`src/rtl/instruction_fetch_if.sv`:
```
// Fetch-stage bus bundle: instruction-memory request/ack, the decode-side
// valid/ready slot, branch redirect from execute and the fetch enable.
`timescale 1ns/1ps
interface instruction_fetch_if #(
  parameter int INSTRUCTION_WIDTH = 33,
  parameter int IMMEDIATE_WIDTH   = 16,
  parameter int PC_WIDTH          = 16
);
  logic                         fetch_enable;
  logic                         imem_req;
  logic [PC_WIDTH-1:0]          imem_addr;
  logic                         imem_ack;
  logic [INSTRUCTION_WIDTH-1:0] imem_rdata;
  logic                         instr_valid;
  logic                         instr_ready;
  logic [INSTRUCTION_WIDTH-1:0] instr_out;
  logic [PC_WIDTH-1:0]          instr_pc;
  logic                         redirect_valid;
  logic [PC_WIDTH-1:0]          redirect_base_pc;
  logic [IMMEDIATE_WIDTH-1:0]   redirect_offset;

  // Fetch unit side
  modport master (
    input  fetch_enable,
    output imem_req, imem_addr,
    input  imem_ack, imem_rdata,
    output instr_valid,
    input  instr_ready,
    output instr_out, instr_pc,
    input  redirect_valid, redirect_base_pc, redirect_offset
  );

  // Memory / decode / execute side
  modport slave (
    output fetch_enable,
    input  imem_req, imem_addr,
    output imem_ack, imem_rdata,
    input  instr_valid,
    output instr_ready,
    input  instr_out, instr_pc,
    output redirect_valid, redirect_base_pc, redirect_offset
  );
endinterface

```
`src/rtl/instruction_fetch.sv`:
```
// Instruction fetch stage: owns the PC, keeps a single outstanding memory
// request, buffers the returned word in a one-entry slot for decode and
// squashes stale or in-flight fetches on a branch redirect.
`timescale 1ns/1ps
module instruction_fetch #(
  parameter int                  INSTRUCTION_WIDTH = 33,
  parameter int                  IMMEDIATE_WIDTH   = 16,
  parameter int                  PC_WIDTH          = 16,
  parameter logic [PC_WIDTH-1:0] RESET_PC          = '0
) (
  input logic                clk,
  input logic                reset_n,
  instruction_fetch_if.master bus
);

  localparam logic [1:0] IDLE  = 2'd0;
  localparam logic [1:0] REQ   = 2'd1;
  localparam logic [1:0] DRAIN = 2'd2;

  localparam int SUM_W = ((PC_WIDTH > IMMEDIATE_WIDTH) ? PC_WIDTH : IMMEDIATE_WIDTH) + 1;

  // base + 1 + sign_extend(offset), wrapped to the PC width
  function automatic logic [PC_WIDTH-1:0] branch_target(
    input logic        [PC_WIDTH-1:0]        base,
    input logic signed [IMMEDIATE_WIDTH-1:0] off
  );
    logic signed [SUM_W-1:0] base_ext;
    logic signed [SUM_W-1:0] off_ext;
    logic signed [SUM_W-1:0] sum;
    base_ext = SUM_W'(base);
    off_ext  = SUM_W'(off);
    sum      = base_ext + off_ext + SUM_W'(1);
    return sum[PC_WIDTH-1:0];
  endfunction

  logic [1:0]          state;
  logic [PC_WIDTH-1:0] pc;
  logic                started;
  logic                slot_free;
  logic [PC_WIDTH-1:0] target;

  assign slot_free = !bus.instr_valid || bus.instr_ready;
  assign target    = branch_target(bus.redirect_base_pc, bus.redirect_offset);

  // FSM, PC, registered memory request and the decode output slot
  always_ff @(posedge clk or negedge reset_n) begin
    if (!reset_n) begin
      state           <= IDLE;
      pc              <= RESET_PC;
      started         <= 1'b0;
      bus.imem_req    <= 1'b0;
      bus.imem_addr   <= RESET_PC;
      bus.instr_valid <= 1'b0;
      bus.instr_out   <= '0;
      bus.instr_pc    <= '0;
    end else begin
      // One idle cycle after reset release before the first request goes out
      started <= 1'b1;

      if (bus.instr_valid && bus.instr_ready)
        bus.instr_valid <= 1'b0;

      if (bus.redirect_valid) begin
        pc              <= target;
        bus.instr_valid <= 1'b0;
        case (state)
          IDLE: state <= IDLE;
          REQ, DRAIN: begin
            // An in-flight request must still finish; its data is dropped
            if (bus.imem_ack) begin
              state        <= IDLE;
              bus.imem_req <= 1'b0;
            end else begin
              state        <= DRAIN;
            end
          end
          default: begin
            state        <= IDLE;
            bus.imem_req <= 1'b0;
          end
        endcase
      end else begin
        case (state)
          IDLE: begin
            if (started && bus.fetch_enable && slot_free) begin
              bus.imem_addr <= pc;
              bus.imem_req  <= 1'b1;
              state         <= REQ;
            end
          end
          REQ: begin
            if (bus.imem_ack) begin
              bus.instr_out   <= bus.imem_rdata;
              bus.instr_pc    <= bus.imem_addr;
              bus.instr_valid <= 1'b1;
              pc              <= pc + PC_WIDTH'(1);
              bus.imem_req    <= 1'b0;
              state           <= IDLE;
            end
          end
          DRAIN: begin
            if (bus.imem_ack) begin
              bus.imem_req <= 1'b0;
              state        <= IDLE;
            end
          end
          default: begin
            bus.imem_req <= 1'b0;
            state        <= IDLE;
          end
        endcase
      end
    end
  end

endmodule

```
`src/flat_wrapper.sv`:
```
// flat-port wrapper written by rule: the top's interface ports become plain ports
module instruction_fetch_flat 
#(
  parameter int                  INSTRUCTION_WIDTH = 33,
  parameter int                  IMMEDIATE_WIDTH   = 16,
  parameter int                  PC_WIDTH          = 16,
  parameter logic [PC_WIDTH-1:0] RESET_PC          = '0
)
  (clk, reset_n, bus_fetch_enable, bus_imem_req, bus_imem_addr, bus_imem_ack, bus_imem_rdata, bus_instr_valid, bus_instr_ready, bus_instr_out, bus_instr_pc, bus_redirect_valid, bus_redirect_base_pc, bus_redirect_offset);
  instruction_fetch_if #(.INSTRUCTION_WIDTH(INSTRUCTION_WIDTH), .IMMEDIATE_WIDTH(IMMEDIATE_WIDTH), .PC_WIDTH(PC_WIDTH)) bus_i ();
  input logic clk;
  input logic reset_n;
  input wire logic [$bits(bus_i.fetch_enable)-1:0] bus_fetch_enable;
  output wire logic [$bits(bus_i.imem_req)-1:0] bus_imem_req;
  output wire logic [$bits(bus_i.imem_addr)-1:0] bus_imem_addr;
  input wire logic [$bits(bus_i.imem_ack)-1:0] bus_imem_ack;
  input wire logic [$bits(bus_i.imem_rdata)-1:0] bus_imem_rdata;
  output wire logic [$bits(bus_i.instr_valid)-1:0] bus_instr_valid;
  input wire logic [$bits(bus_i.instr_ready)-1:0] bus_instr_ready;
  output wire logic [$bits(bus_i.instr_out)-1:0] bus_instr_out;
  output wire logic [$bits(bus_i.instr_pc)-1:0] bus_instr_pc;
  input wire logic [$bits(bus_i.redirect_valid)-1:0] bus_redirect_valid;
  input wire logic [$bits(bus_i.redirect_base_pc)-1:0] bus_redirect_base_pc;
  input wire logic [$bits(bus_i.redirect_offset)-1:0] bus_redirect_offset;
  assign bus_i.fetch_enable = bus_fetch_enable;
  assign bus_imem_req = bus_i.imem_req;
  assign bus_imem_addr = bus_i.imem_addr;
  assign bus_i.imem_ack = bus_imem_ack;
  assign bus_i.imem_rdata = bus_imem_rdata;
  assign bus_instr_valid = bus_i.instr_valid;
  assign bus_i.instr_ready = bus_instr_ready;
  assign bus_instr_out = bus_i.instr_out;
  assign bus_instr_pc = bus_i.instr_pc;
  assign bus_i.redirect_valid = bus_redirect_valid;
  assign bus_i.redirect_base_pc = bus_redirect_base_pc;
  assign bus_i.redirect_offset = bus_redirect_offset;
  instruction_fetch #(.INSTRUCTION_WIDTH(INSTRUCTION_WIDTH), .IMMEDIATE_WIDTH(IMMEDIATE_WIDTH), .PC_WIDTH(PC_WIDTH), .RESET_PC(RESET_PC)) u_core (.clk(clk), .reset_n(reset_n), .bus(bus_i));
endmodule
```
`config.mk`:
```
export PLATFORM = ihp-sg13g2
export DESIGN_NAME = instruction_fetch_flat
export DESIGN_NICKNAME = d
export VERILOG_FILES = /design/src/rtl/instruction_fetch_if.sv /design/src/rtl/instruction_fetch.sv /design/src/flat_wrapper.sv
export SDC_FILE = /design/constraint.sdc
export NUM_CORES = 1
export LEC_CHECK = 0
export BUFFER_PORTS_ARGS = -buffer_cell sg13g2_buf_2
export CAP_MARGIN = 5
export CORE_ASPECT_RATIO = 0.7
export CORE_MARGIN = 24
export CORE_UTILIZATION = 53
export DETAILED_ROUTE_END_ITERATION = 6
export PLACE_DENSITY = 0.83
export SLEW_MARGIN = 20
export SYNTH_ARGS = -nofsm -noshare
export SYNTH_HDL_FRONTEND = slang
export SYNTH_SLANG_ARGS = --single-unit
```
`constraint.sdc`:
```
create_clock -name clk -period 2.75 [get_ports clk]
set_clock_uncertainty 0.15 [all_clocks]
set_input_delay 0.825 -clock clk [delete_from_list [all_inputs] [get_ports clk]]
set_output_delay 0.825 -clock clk [all_outputs]
set_load 0.02 [all_outputs]
```
; ---- Word level (Yosys, flattened, before mapping)
; Index checks and enable logic that the tools add are counted.
[totals]
regBits = 86
inputBits = 71
elab_cells = 50
out_inout_bits = 67
[classes]
n_mux = 18
n_bitwise = 1
addsub = 3
reduce_logical = 14
n_eq_ne = 6
[op_table]
columns = op, count
row1 = 2-to-1 mux 16 bit, 3
row2 = "adder 16 x 1 -> 16 bit, second input constant", 1
row3 = adder 16 bit, 1
row4 = "adder 16 x 2 -> 16 bit, second input constant", 1
row5 = 2-to-1 mux 2 bit, 5
row6 = 2-to-1 mux 1 bit, 7
row7 = AND reduction 2 bit, 3
row8 = AND reduction 3 bit, 2
row9 = case mux 1 bit (2 select lines), 2
row10 = case mux 2 bit (2 select lines), 1
row11 = nonzero test 2 bit, 2
row12 = logical AND 1 bit, 3
row13 = "!= test 3 x 1 -> 1 bit, second input constant", 1
row14 = "!= test 3 x 2 -> 1 bit, second input constant", 1
row15 = "== test 2 x 1 -> 1 bit, second input constant", 1
row16 = "== test 2 bit, second input constant", 1
row17 = zero test 2 bit, 1
row18 = "!= test 2 x 1 -> 1 bit, second input constant", 1
row19 = "!= test 2 bit, second input constant", 1
row20 = OR reduction 2 bit, 1
row21 = zero test 1 bit, 1
row22 = logical OR 1 bit, 1
row23 = NOT 1 bit, 1

; ---- Longest topological paths before layout
; Gate-level depths: netlist of the first run.
[depth]
word_depth = 6
mapped_depth = 13

; ---- Least setup slack after synthesis of the first run
; Ideal clock, no wire load.
[synth_timing]
path_type = input to register
from = input bus_redirect_offset[0]
to = register u_core.pc[15]
n_path_buf = 2
arrival_ns = 2.253
setup_ns = 0.135
stages = 12
slack_ns = 0.212
cell_sequence = o21ai_1 a21oi_2 a21o_1 buf_4 a221oi_1 buf_2 nor3_1 nor4_2 a22oi_1 or4_1 and3_1 nor4_2
[synth_between]
elab_chain_len = 3
[synth_lines]
columns = item, line_no
row1 = "start, declared", flat_wrapper.sv:24  ; input wire logic [$bits(bus_i.redirect_offset)-1:0] bus_redirect_offset;
row2 = adder 16 bit, instruction_fetch.sv:32  ; sum = base_ext + off_ext + SUM_W'(1);
row3 = adder 16 x 2 -> 16 bit, instruction_fetch.sv:32
row4 = 2-to-1 mux 16 bit, instruction_fetch.sv:63  ; if (bus.redirect_valid) begin
row5 = "end signal, assigned", instruction_fetch.sv:64  ; pc <= target;
row6 = "end signal, assigned", instruction_fetch.sv:96  ; pc <= pc + PC_WIDTH'(1);
row7 = "end, declared", instruction_fetch.sv:37  ; logic [PC_WIDTH-1:0] pc;
; No other way between the ends.
; A chain may end at the register's enable or synchronous reset.

; ---- Final worst setup path of the first run
; Same ends and word-level chain as after synthesis.

==> results of run 1 <==
[layout make-up]
type | instances | area share
Sequential cell | 86 | 0.4282
Clock buffer | 17 | 0.07616
Tie cell | 1 | 0.0007376
Clock inverter | 10 | 0.005532
Timing Repair Buffer | 172 | 0.1547
Multi-Input combinational cell | 262 | 0.3303
Inverter | 8 | 0.004426
[worst register-to-register path, stage by stage, from the launching register on]
cell and delay [ns]:
dfrbpq_1 0.24, nand3_1 0.16, nor4_2 0.18, nand4_1 0.23
nor2_2 0.14, and4_1 0.25, nand3_1 0.13, xor2_1 0.12
nand2_1 0.05, o21ai_1 0.06, nor4_2 0.14
[sequential cells by signal (all words and copies together) (netlist names)]
| name | cells |
|---|---|
| u_core.bus.instr_out | 33 |
| u_core.bus.imem_addr | 16 |
| u_core.bus.instr_pc | 16 |
| u_core.pc | 16 |
| u_core.state | 2 |
| u_core.bus.imem_req | 1 |
| u_core.bus.instr_valid | 1 |
| u_core.started | 1 |
[routing by layer]
layer   GRT usage  routed length, um
Metal3     0.1276               7733
Metal5          0                  0
Metal4          0                130
Metal2     0.1889               8703
[layout by cell type (no fill, tap or decap)]
cell type | netlist | layout
buf_2 | 4 | 138
dfrbpq_1 | 86 | 86
mux2_1 | 65 | 65
buf_1 | 13 | 32
xnor2_1 | 27 | 27
nand2_1 | 27 | 27
nor2_1 | 24 | 24
o21ai_1 | 20 | 20
a21oi_1 | 19 | 19
inv_1 | 8 | 18
xor2_1 | 17 | 17
buf_16 | 0 | 16
nor3_1 | 10 | 10
nand3_1 | 10 | 10
a21o_1 | 8 | 8
and2_1 | 6 | 6
nand2b_1 | 5 | 5
nand4_1 | 4 | 4
nor4_2 | 4 | 4
nor2b_1 | 2 | 2
and3_1 | 2 | 2
a22oi_1 | 2 | 2
or2_1 | 2 | 2
buf_8 | 1 | 2
nand3b_1 | 1 | 1
a21oi_2 | 1 | 1
a221oi_1 | 1 | 1
nor3_2 | 1 | 1
nor2_2 | 1 | 1
and4_1 | 1 | 1
or3_1 | 1 | 1
or4_1 | 1 | 1
buf_4 | 1 | 1
tiehi | 1 | 1
[synth_stat cells (2+ instances only)]
| cell type | number | area (um^2) |
|---|---|---|
| a21o_1 | 8 | 101.6 |
| a21oi_1 | 19 | 172.4 |
| a22oi_1 | 2 | 21.70 |
| and2_1 | 6 | 54.43 |
| and3_1 | 2 | 25.40 |
| buf_1 | 13 | 94.35 |
| buf_2 | 4 | 36.29 |
| dfrbpq_1 | 86 | 4213 |
| inv_1 | 8 | 43.55 |
| mux2_1 | 65 | 1179 |
| nand2_1 | 27 | 196.0 |
| nand2b_1 | 5 | 45.36 |
| nand3_1 | 10 | 90.72 |
| nand4_1 | 4 | 43.55 |
| nor2_1 | 24 | 174.2 |
| nor2b_1 | 2 | 18.14 |
| nor3_1 | 10 | 90.72 |
| nor4_2 | 4 | 87.09 |
| o21ai_1 | 20 | 181.4 |
| or2_1 | 2 | 18.14 |
| xnor2_1 | 27 | 391.9 |
| xor2_1 | 17 | 246.8 |
[final timing paths]
check                                           startpoint                                    to  slack, ns  depth (start not counted)
setup / recovery                    bus_redirect_offset[0]             u_core.pc[15]$_DFFE_PN0P_       0.33                         12
hold / removal             u_core.bus.imem_req$_DFFE_PN0P_       u_core.bus.imem_req$_DFFE_PN0P_       0.15                          2
setup reg to reg                  u_core.pc[1]$_DFFE_PN0P_             u_core.pc[14]$_DFFE_PN0P_       0.76                         10
hold reg to reg            u_core.bus.imem_req$_DFFE_PN0P_       u_core.bus.imem_req$_DFFE_PN0P_       0.15                          2
max in group asynchronous                          reset_n    u_core.bus.instr_pc[8]$_DFFE_PN0P_       1.19                          4
min in group asynchronous                          reset_n  u_core.bus.instr_out[25]$_DFFE_PN0P_       0.60                          1
[power breakdown]
part	total [uW]	switching (uW)	internal, uW
registers	2370	163	2200
logic	913	486	427
clock network	1270	391	880
total	4550	1040	3510
[per-stage QoR]
stage	power, uW	hold WS (ns)	util
finish	4550	0.1476	0.7255
global route	4718	0.1559	0.7255
floorplan	2835	0.1434	-
detailed placement	3298	0.1384	0.6662
CTS	4582	0.1474	0.7255
global placement	3265	0.1374	0.6662
[cell families (layout without fill, tap and decap cells)]
group                  after synthesis  after routing  share of synthesized area
multiplexers                        65             65                     0.1535
AND/OR/NAND/NOR                    102            102                     0.1205
AO/OA/AOI/OAI                       51             51                    0.06589
buffers and inverters               27            207                    0.02763
flip-flops                          86             86                     0.5484
XOR/XNOR                            44             44                    0.08314
other                                1              1                  0.0009447
==> flow_summary.yaml, run 1 <==
timing:
  worst_pin_slew_ns: 0.2500
  period_needed_ns: 2.425
  fin_ws_ns: 0.3255
  setup_violations: 0
  fin_crit_sh: 0.8816
  hold_violations: 0
  setup-tns-final_ns: 0
  slew_violations: 0
  drv_fanout: 1
  relSlewSlack: 0.9003
  rsz0062_at_grt: "false"
  fmax_mhz: 412.5
finish:
  area_growth_pct: 28.08
  seq_area_mm2: 0.004213
  fin_area_mm2: 0.009839
  multi_input_area_mm2: 0.003250
  final_cells: 556
  layout-drive-gt1-share: 0.2950
  fillers: 564
  antenna_cells: 0
  finalNetCount: 619
global_route:
  grt_use_total: 0.07744
  grt_pass1_wl_um: 24620
  antenna_found_initial: 0
  overflow: 0
  grt_pass1_vias: 3500
  grt_max_degree: 17
drt:
  route.detailed.drc: 0
  wl_per_cell_um: 29.80
  dr_total_vias: 3298
  drt_first_pass_iters: 4
  ant_nets: 0
  drt_iter0_markers: 175
  vias_per_cell: 5.932
  wl_um: 16570
clocking:
  cts_setup_buffers: 0
  ctsResizeCount: 0
  cts_sinks: 86
  cts-root-buf: "buf_8"
  cts_buffers: 17
  cts.clk_slew.worst_paths_ns: 0.03
  cts_max_path_buffers: 2
  tritoncts: "built"
  clk_latency_ns: 0.29
  ctsHoldBuffers: 0
  h-tree-depth: 4
floorplan:
  initial_core_util: 0.5664
  taps: 0
  rows: 25
  core_mm2: 0.01356
  die_x_um: 191.9
  num_io_pins: 138
  die_y_um: 148.7
  design.die.area_mm2: 0.02854
yosys:
  synth_top_flop_cell: "dfrbpq_1"
  ys_seq_elements: 86
  postSynthCellCount: 376
  syn-num-nets: 447
  synth_cell_type_count: 33
  ys_seq_area_frac: 0.5484
  synth-warning-count: 1
  synth_area_per_cell_um2: 20.43
  synth_area_mm2: 0.007682
status:
  failed_checks: "fanout limit"
  status: "complete, but fails checks"
place:
  place_congestion: 0.5660
  place_inst: 529
  place_area_mm2: 0.009036
  port-buffer-count: 137
  hpwl_um: 13410
  place_ws_ns: 0.03658
critical_path:
  cp.buffers_inverters: 2
  max_stage_delay_ns: 0.24
  crit_path_top_delay_cell: "or4_1"
  cp_common_cell: "nor4_2"
  crit_arrival_ns: 2.43
  worstPathRequired_ns: 2.75
  end_kind: "flop"
  worstPathMaxFanout: 5
  startpoint_type: "input pin"
  criticalPathCategory: "in -> reg"
  path_delay_family: "simple AND/OR/NAND/NOR gates"
  path_cells: "buf_2 > o21ai_1 > a21oi_2 > a21o_1 > a221oi_1 > buf_1 > nor3_1 > nor4_2 > a22oi_1 > or4_1 > and3_1 > nor4_2"
worst_hold_path:
  hp-class: "reg -> reg"
power_and_ir_drop:
  peakVddDrop_mv: 3.412
  p_per_area_mw_per_mm2: 462.5
  power.leakage_uw: 0.3162
job:
  max_cap_violations: 0
(Power assumes the default switching activity.)
==> run 2: changes to the inputs <==
BUFFER_PORTS_ARGS = -buffer_cell sg13g2_buf_1   (was -buffer_cell sg13g2_buf_2)
==> run 2 against run 1 <==
Effect of this change:
- the run still ends with fanout limit unresolved
- sequential share of layout area is 1.1 points higher
- critical path depth did not move
- maximum frequency is 1.7% lower
- utilization is 1.8 points lower
==> flow_summary.yaml, run 2 (same netlist as run 1, synthesis figures left out) <==
status:
  status: "complete, but fails checks"
  failed_checks: "fanout limit"
critical_path:
  crit_arrival_ns: 2.48
  startpoint_type: "input pin"
  cp.buffers_inverters: 2
  path_delay_family: "compound AO/OA/AOI/OAI gates"
  crit_path_top_delay_cell: "nor4_2"
  worstPathRequired_ns: 2.76
  criticalPathCategory: "in -> reg"
  end_kind: "flop"
  max_stage_delay_ns: 0.21
  path_cells: "buf_1 > o21ai_1 > a21oi_2 > a21o_1 > a221oi_1 > buf_1 > nor3_1 > nor4_2 > a22oi_1 > nor3_2 > o21ai_1 > nor4_2"
  worstPathMaxFanout: 5
floorplan:
  num_io_pins: 138
  initial_core_util: 0.5664
  die_x_um: 191.9
  design.die.area_mm2: 0.02854
  taps: 0
  rows: 25
  die_y_um: 148.7
  core_mm2: 0.01356
drt:
  dr_total_vias: 3234
  drt_iter0_markers: 217
  wl_um: 16060
  metal3_length_um: 7339
  ant_nets: 0
  dr_wl_metal4_um: 292
  wl_metal2_um: 8430
  vias_per_cell: 5.806
  drt_first_pass_iters: 4
  route.detailed.drc: 0
  wl_per_cell_um: 28.83
finish:
  antenna_cells: 0
  finalNetCount: 620
  area_growth_pct: 24.92
  fillers: 596
  final_common_cell: "buf_1"
  top_register: "u_core.bus.instr_out"
  layout_common_cells: "168 x buf_1, 86 x dfrbpq_1, 65 x mux2_1"
  largest_register_ff_count: 33
  layout-drive-gt1-share: 0.05206
clocking:
  cts_max_path_buffers: 2
  h-tree-depth: 4
  tritoncts: "built"
  cts_buffers: 17
  ctsResizeCount: 0
  clk_latency_ns: 0.30
  cts.clk_slew.worst_paths_ns: 0.03
  ctsHoldBuffers: 0
  cts_setup_buffers: 0
  cts_sinks: 86
  cts-root-buf: "buf_8"
timing:
  fin_crit_sh: 0.8968
  fin_ws_ns: 0.2839
  slew_violations: 0
  period_needed_ns: 2.466
  setup_violations: 0
  fmax_mhz: 405.5
  rsz0062_at_grt: "false"
  setup-tns-final_ns: 0
  relSlewSlack: 0.8964
  hold_violations: 0
  worst_pin_slew_ns: 0.2596
  drv_fanout: 1
power_and_ir_drop:
  power.leakage_uw: 0.3185
  total_power_uw: 4454
  p_per_area_mw_per_mm2: 464.1
  peakVddDrop_mv: 2.661
global_route:
  grt_max_degree: 17
  grt_util_metal2: 0.1894
  grt_pass1_wl_um: 24420
  grt_pass1_vias: 3523
  grt_use_total: 0.07634
  grt.busiest_layer: "Metal2"
  overflow: 0
  grtUsagemetal3: 0.1234
  globalRoutemetal4Util: 0
  antenna_found_initial: 0
job:
  max_cap_violations: 0
worst_hold_path:
  hp-class: "reg -> reg"
place:
  place_ws_ns: -0.01650
  place_congestion: 0.5714
  hpwl_um: 13280
  port-buffer-count: 137
run 2: cell count changes in the layout (fill, tap and decap cells not counted), sizes merged:
| cell | previous run | this run |
|---|---|---|
| buf | 189 | 190 |
run 2: worst register-to-register path, stage delays in order, from the launching register on:
cell and delay [ns]:
dfrbpq_1 0.22, nand3_1 0.17, nor4_2 0.17, nand4_1 0.23, nor2_2 0.15, and4_1 0.25, nand3_1 0.12, xor2_1 0.12
nand2_1 0.05, o21ai_1 0.07, nor4_2 0.15
run 2: final timing paths:
kind	startpoint	end	slack [ns]	cells past startpoint
min	u_core.bus.imem_req$_DFFE_PN0P_	u_core.bus.imem_req$_DFFE_PN0P_	0.15	2
max	bus_redirect_offset[0]	u_core.pc[14]$_DFFE_PN0P_	0.28	12
max in group asynchronous	reset_n	u_core.bus.instr_pc[9]$_DFFE_PN0P_	1.18	4
min reg2reg	u_core.bus.imem_req$_DFFE_PN0P_	u_core.bus.imem_req$_DFFE_PN0P_	0.15	2
max reg2reg	u_core.pc[0]$_DFFE_PN0P_	u_core.pc[14]$_DFFE_PN0P_	0.77	10
min in group asynchronous	reset_n	u_core.bus.instr_out[18]$_DFFE_PN0P_	0.69	1
run 2: final cells by class:
class / instances / area, um^2 / share of cell area
multi-input combinational: 262 / 3250 / 0.3386
timing repair buffer: 173 / 1279 / 0.1333
tie: 1 / 7.258 / 0.0007563
clock inverter: 10 / 54.43 / 0.005672
inverter: 8 / 43.55 / 0.004538
sequential: 86 / 4213 / 0.4390
clock buffer: 17 / 749.3 / 0.07809
run 2: metrics by stage:
step                      instance area [um^2]  hold slack [ns]  std cells    util
final                                     9596           0.1459        557  0.7076
after floorplan                           7682           0.1434        376       -
after global placement                    8793           0.1357        530  0.6483
after detailed placement                  8793           0.1353        530  0.6483
after global routing                      9596           0.1603        557  0.7076
after CTS                                 9596           0.1431        557  0.7076
run 2: metal layers:
metal | vias to the layer above | part of all wire
Metal1 | 1723 | -
Metal4 | 0 | 0.018
Metal5 | - | 0
Metal2 | 1471 | 0.52
Metal3 | 40 | 0.46
run 2: power by group:
part | switching, uW | internal [uW]
combinational | 476 | 349
clock | 388 | 880
sequential | 157 | 2200
total | 1020 | 3430
==> run 3: changes to the inputs <==
RECOVER_POWER = 25   (was not set)
==> run 3 against run 2 <==
Effect of this change:
- the flow still finishes with violations (fanout limit)
- die area unchanged
- clock power about the same
- design area about the same
- clock-buffer cell count unchanged
- maximum frequency about the same
==> flow_summary.yaml, run 3 (same netlist as run 1, synthesis figures left out) <==
status:
  status: "complete, but fails checks"
  failed_checks: "fanout limit"
timing:
  relSlewSlack: 0.8963
  hold_violations: 0
  drv_fanout: 1
  rsz0062_at_grt: "false"
  worst_pin_slew_ns: 0.2600
  fmax_mhz: 405.3
  setup-tns-final_ns: 0
  setup_violations: 0
  period_needed_ns: 2.467
  slew_violations: 0
  fin_crit_sh: 0.8971
floorplan:
  rows: 25
  core_mm2: 0.01356
  num_io_pins: 138
  taps: 0
  die_x_um: 191.9
  die_y_um: 148.7
  design.die.area_mm2: 0.02854
  initial_core_util: 0.5664
clocking:
  clk_latency_ns: 0.30
  ctsHoldBuffers: 0
  cts_buffers: 17
  cts_max_path_buffers: 2
  h-tree-depth: 4
  cts_setup_buffers: 0
  cts_sinks: 86
  tritoncts: "built"
  cts-root-buf: "buf_8"
  cts.clk_slew.worst_paths_ns: 0.03
  ctsResizeCount: 0
finish:
  finalNetCount: 620
  layout_common_cells: "169 x buf_1, 86 x dfrbpq_1, 65 x mux2_1"
  largest_register_ff_count: 33
  layout-drive-gt1-share: 0.05027
  final_cells: 557
  final_common_cell: "buf_1"
  antenna_cells: 0
  area_growth_pct: 24.89
  top_register: "u_core.bus.instr_out"
  final_util: 0.7074
critical_path:
  max_stage_delay_ns: 0.21
  worstPathMaxFanout: 5
  worstPathRequired_ns: 2.76
  end_kind: "flop"
  crit_path_top_delay_cell: "nor4_2"
  criticalPathCategory: "in -> reg"
  startpoint_type: "input pin"
  crit_arrival_ns: 2.48
  path_cells: "buf_1 > o21ai_1 > a21oi_2 > a21o_1 > a221oi_1 > buf_1 > nor3_1 > nor4_2 > a22oi_1 > nor3_2 > o21ai_1 > nor4_2"
place:
  port-buffer-count: 137
  hpwl_um: 13280
  place_inst: 530
  place_congestion: 0.5714
drt:
  vias_per_cell: 5.806
  dr_total_vias: 3234
  wl_per_cell_um: 28.83
  route.detailed.drc: 0
  wl_um: 16060
  ant_nets: 0
  drt_iter0_markers: 218
  drt_first_pass_iters: 4
power_and_ir_drop:
  p_sw_uw: 1021
  power.leakage_uw: 0.3188
  peakVddDrop_mv: 2.661
  sequentialPowerShare: 0.530
  power_switching_share: 0.2293
  p_per_area_mw_per_mm2: 464.2
  pwr-share-clk: 0.285
  comb_power_share: 0.185
  internal_power_uw: 3432
global_route:
  overflow: 0
  grt_pass1_wl_um: 24420
  grt_pass1_vias: 3523
  grt_max_degree: 17
  grt_use_total: 0.07634
  antenna_found_initial: 0
worst_hold_path:
  hp-class: "reg -> reg"
job:
  max_cap_violations: 0
run 3: metrics by stage:
stage / worst slack (ns) / area (um^2) / total power, uW / hold slack, ns
6_report: 0.2830 / 9595 / 4454 / 0.1459
2_1_floorplan: 0.2122 / 7682 / 2835 / 0.1434
4_1_cts: 0.2968 / 9596 / 4490 / 0.1431
3_3_place_gp: 0.08676 / 8793 / 3174 / 0.1357
5_1_grt: 0.1532 / 9595 / 4631 / 0.1603
3_5_place_dp: -0.01650 / 8793 / 3211 / 0.1353
run 3: final timing paths:
path                                                 startpoint                                    to  slack (ns)  depth (start not counted)
worst max-delay path                     bus_redirect_offset[0]             u_core.pc[14]$_DFFE_PN0P_        0.28                         12
worst min-delay path            u_core.bus.imem_req$_DFFE_PN0P_       u_core.bus.imem_req$_DFFE_PN0P_        0.15                          2
worst max register to register         u_core.pc[0]$_DFFE_PN0P_             u_core.pc[14]$_DFFE_PN0P_        0.77                         10
worst min register to register  u_core.bus.imem_req$_DFFE_PN0P_       u_core.bus.imem_req$_DFFE_PN0P_        0.15                          2
max in group asynchronous                               reset_n    u_core.bus.instr_pc[9]$_DFFE_PN0P_        1.11                          4
min in group asynchronous                               reset_n  u_core.bus.instr_out[18]$_DFFE_PN0P_        0.70                          1
run 3: per-layer routing:
metal | track usage | routed length [um]
Metal3 | 0.1234 | 7340
Metal5 | 0 | 0
Metal2 | 0.1894 | 8428
Metal4 | 0 | 292
run 3: layout make-up:
cell class / instances / area, um^2
Clock buffer: 17 / 749.3
Clock inverter: 10 / 54.43
Fill cell: 595 / 3968
Inverter: 8 / 43.55
Multi-Input combinational cell: 262 / 3250
Sequential cell: 86 / 4213
Tie cell: 1 / 7.258
Timing Repair Buffer: 173 / 1277
run 3: critical path, delay by kind of cell:
| family | cells | cell delay [ns] |
|---|---|---|
| and+or+nand+nor | 4 | 0.63 |
| buffers and inverters | 2 | 0.22 |
| AOI/OAI and AO/OA | 6 | 0.78 |
run 3: power by group through the flow:
stage          clock network [uW]  logic [uW]  registers, uW
5_1_grt                      1330         905           2400
3_3_place_gp                    0         821           2350
6_report                     1270         825           2360
3_5_place_dp                    0         837           2370
4_1_cts                      1280         847           2360
2_1_floorplan                   0         303           2530
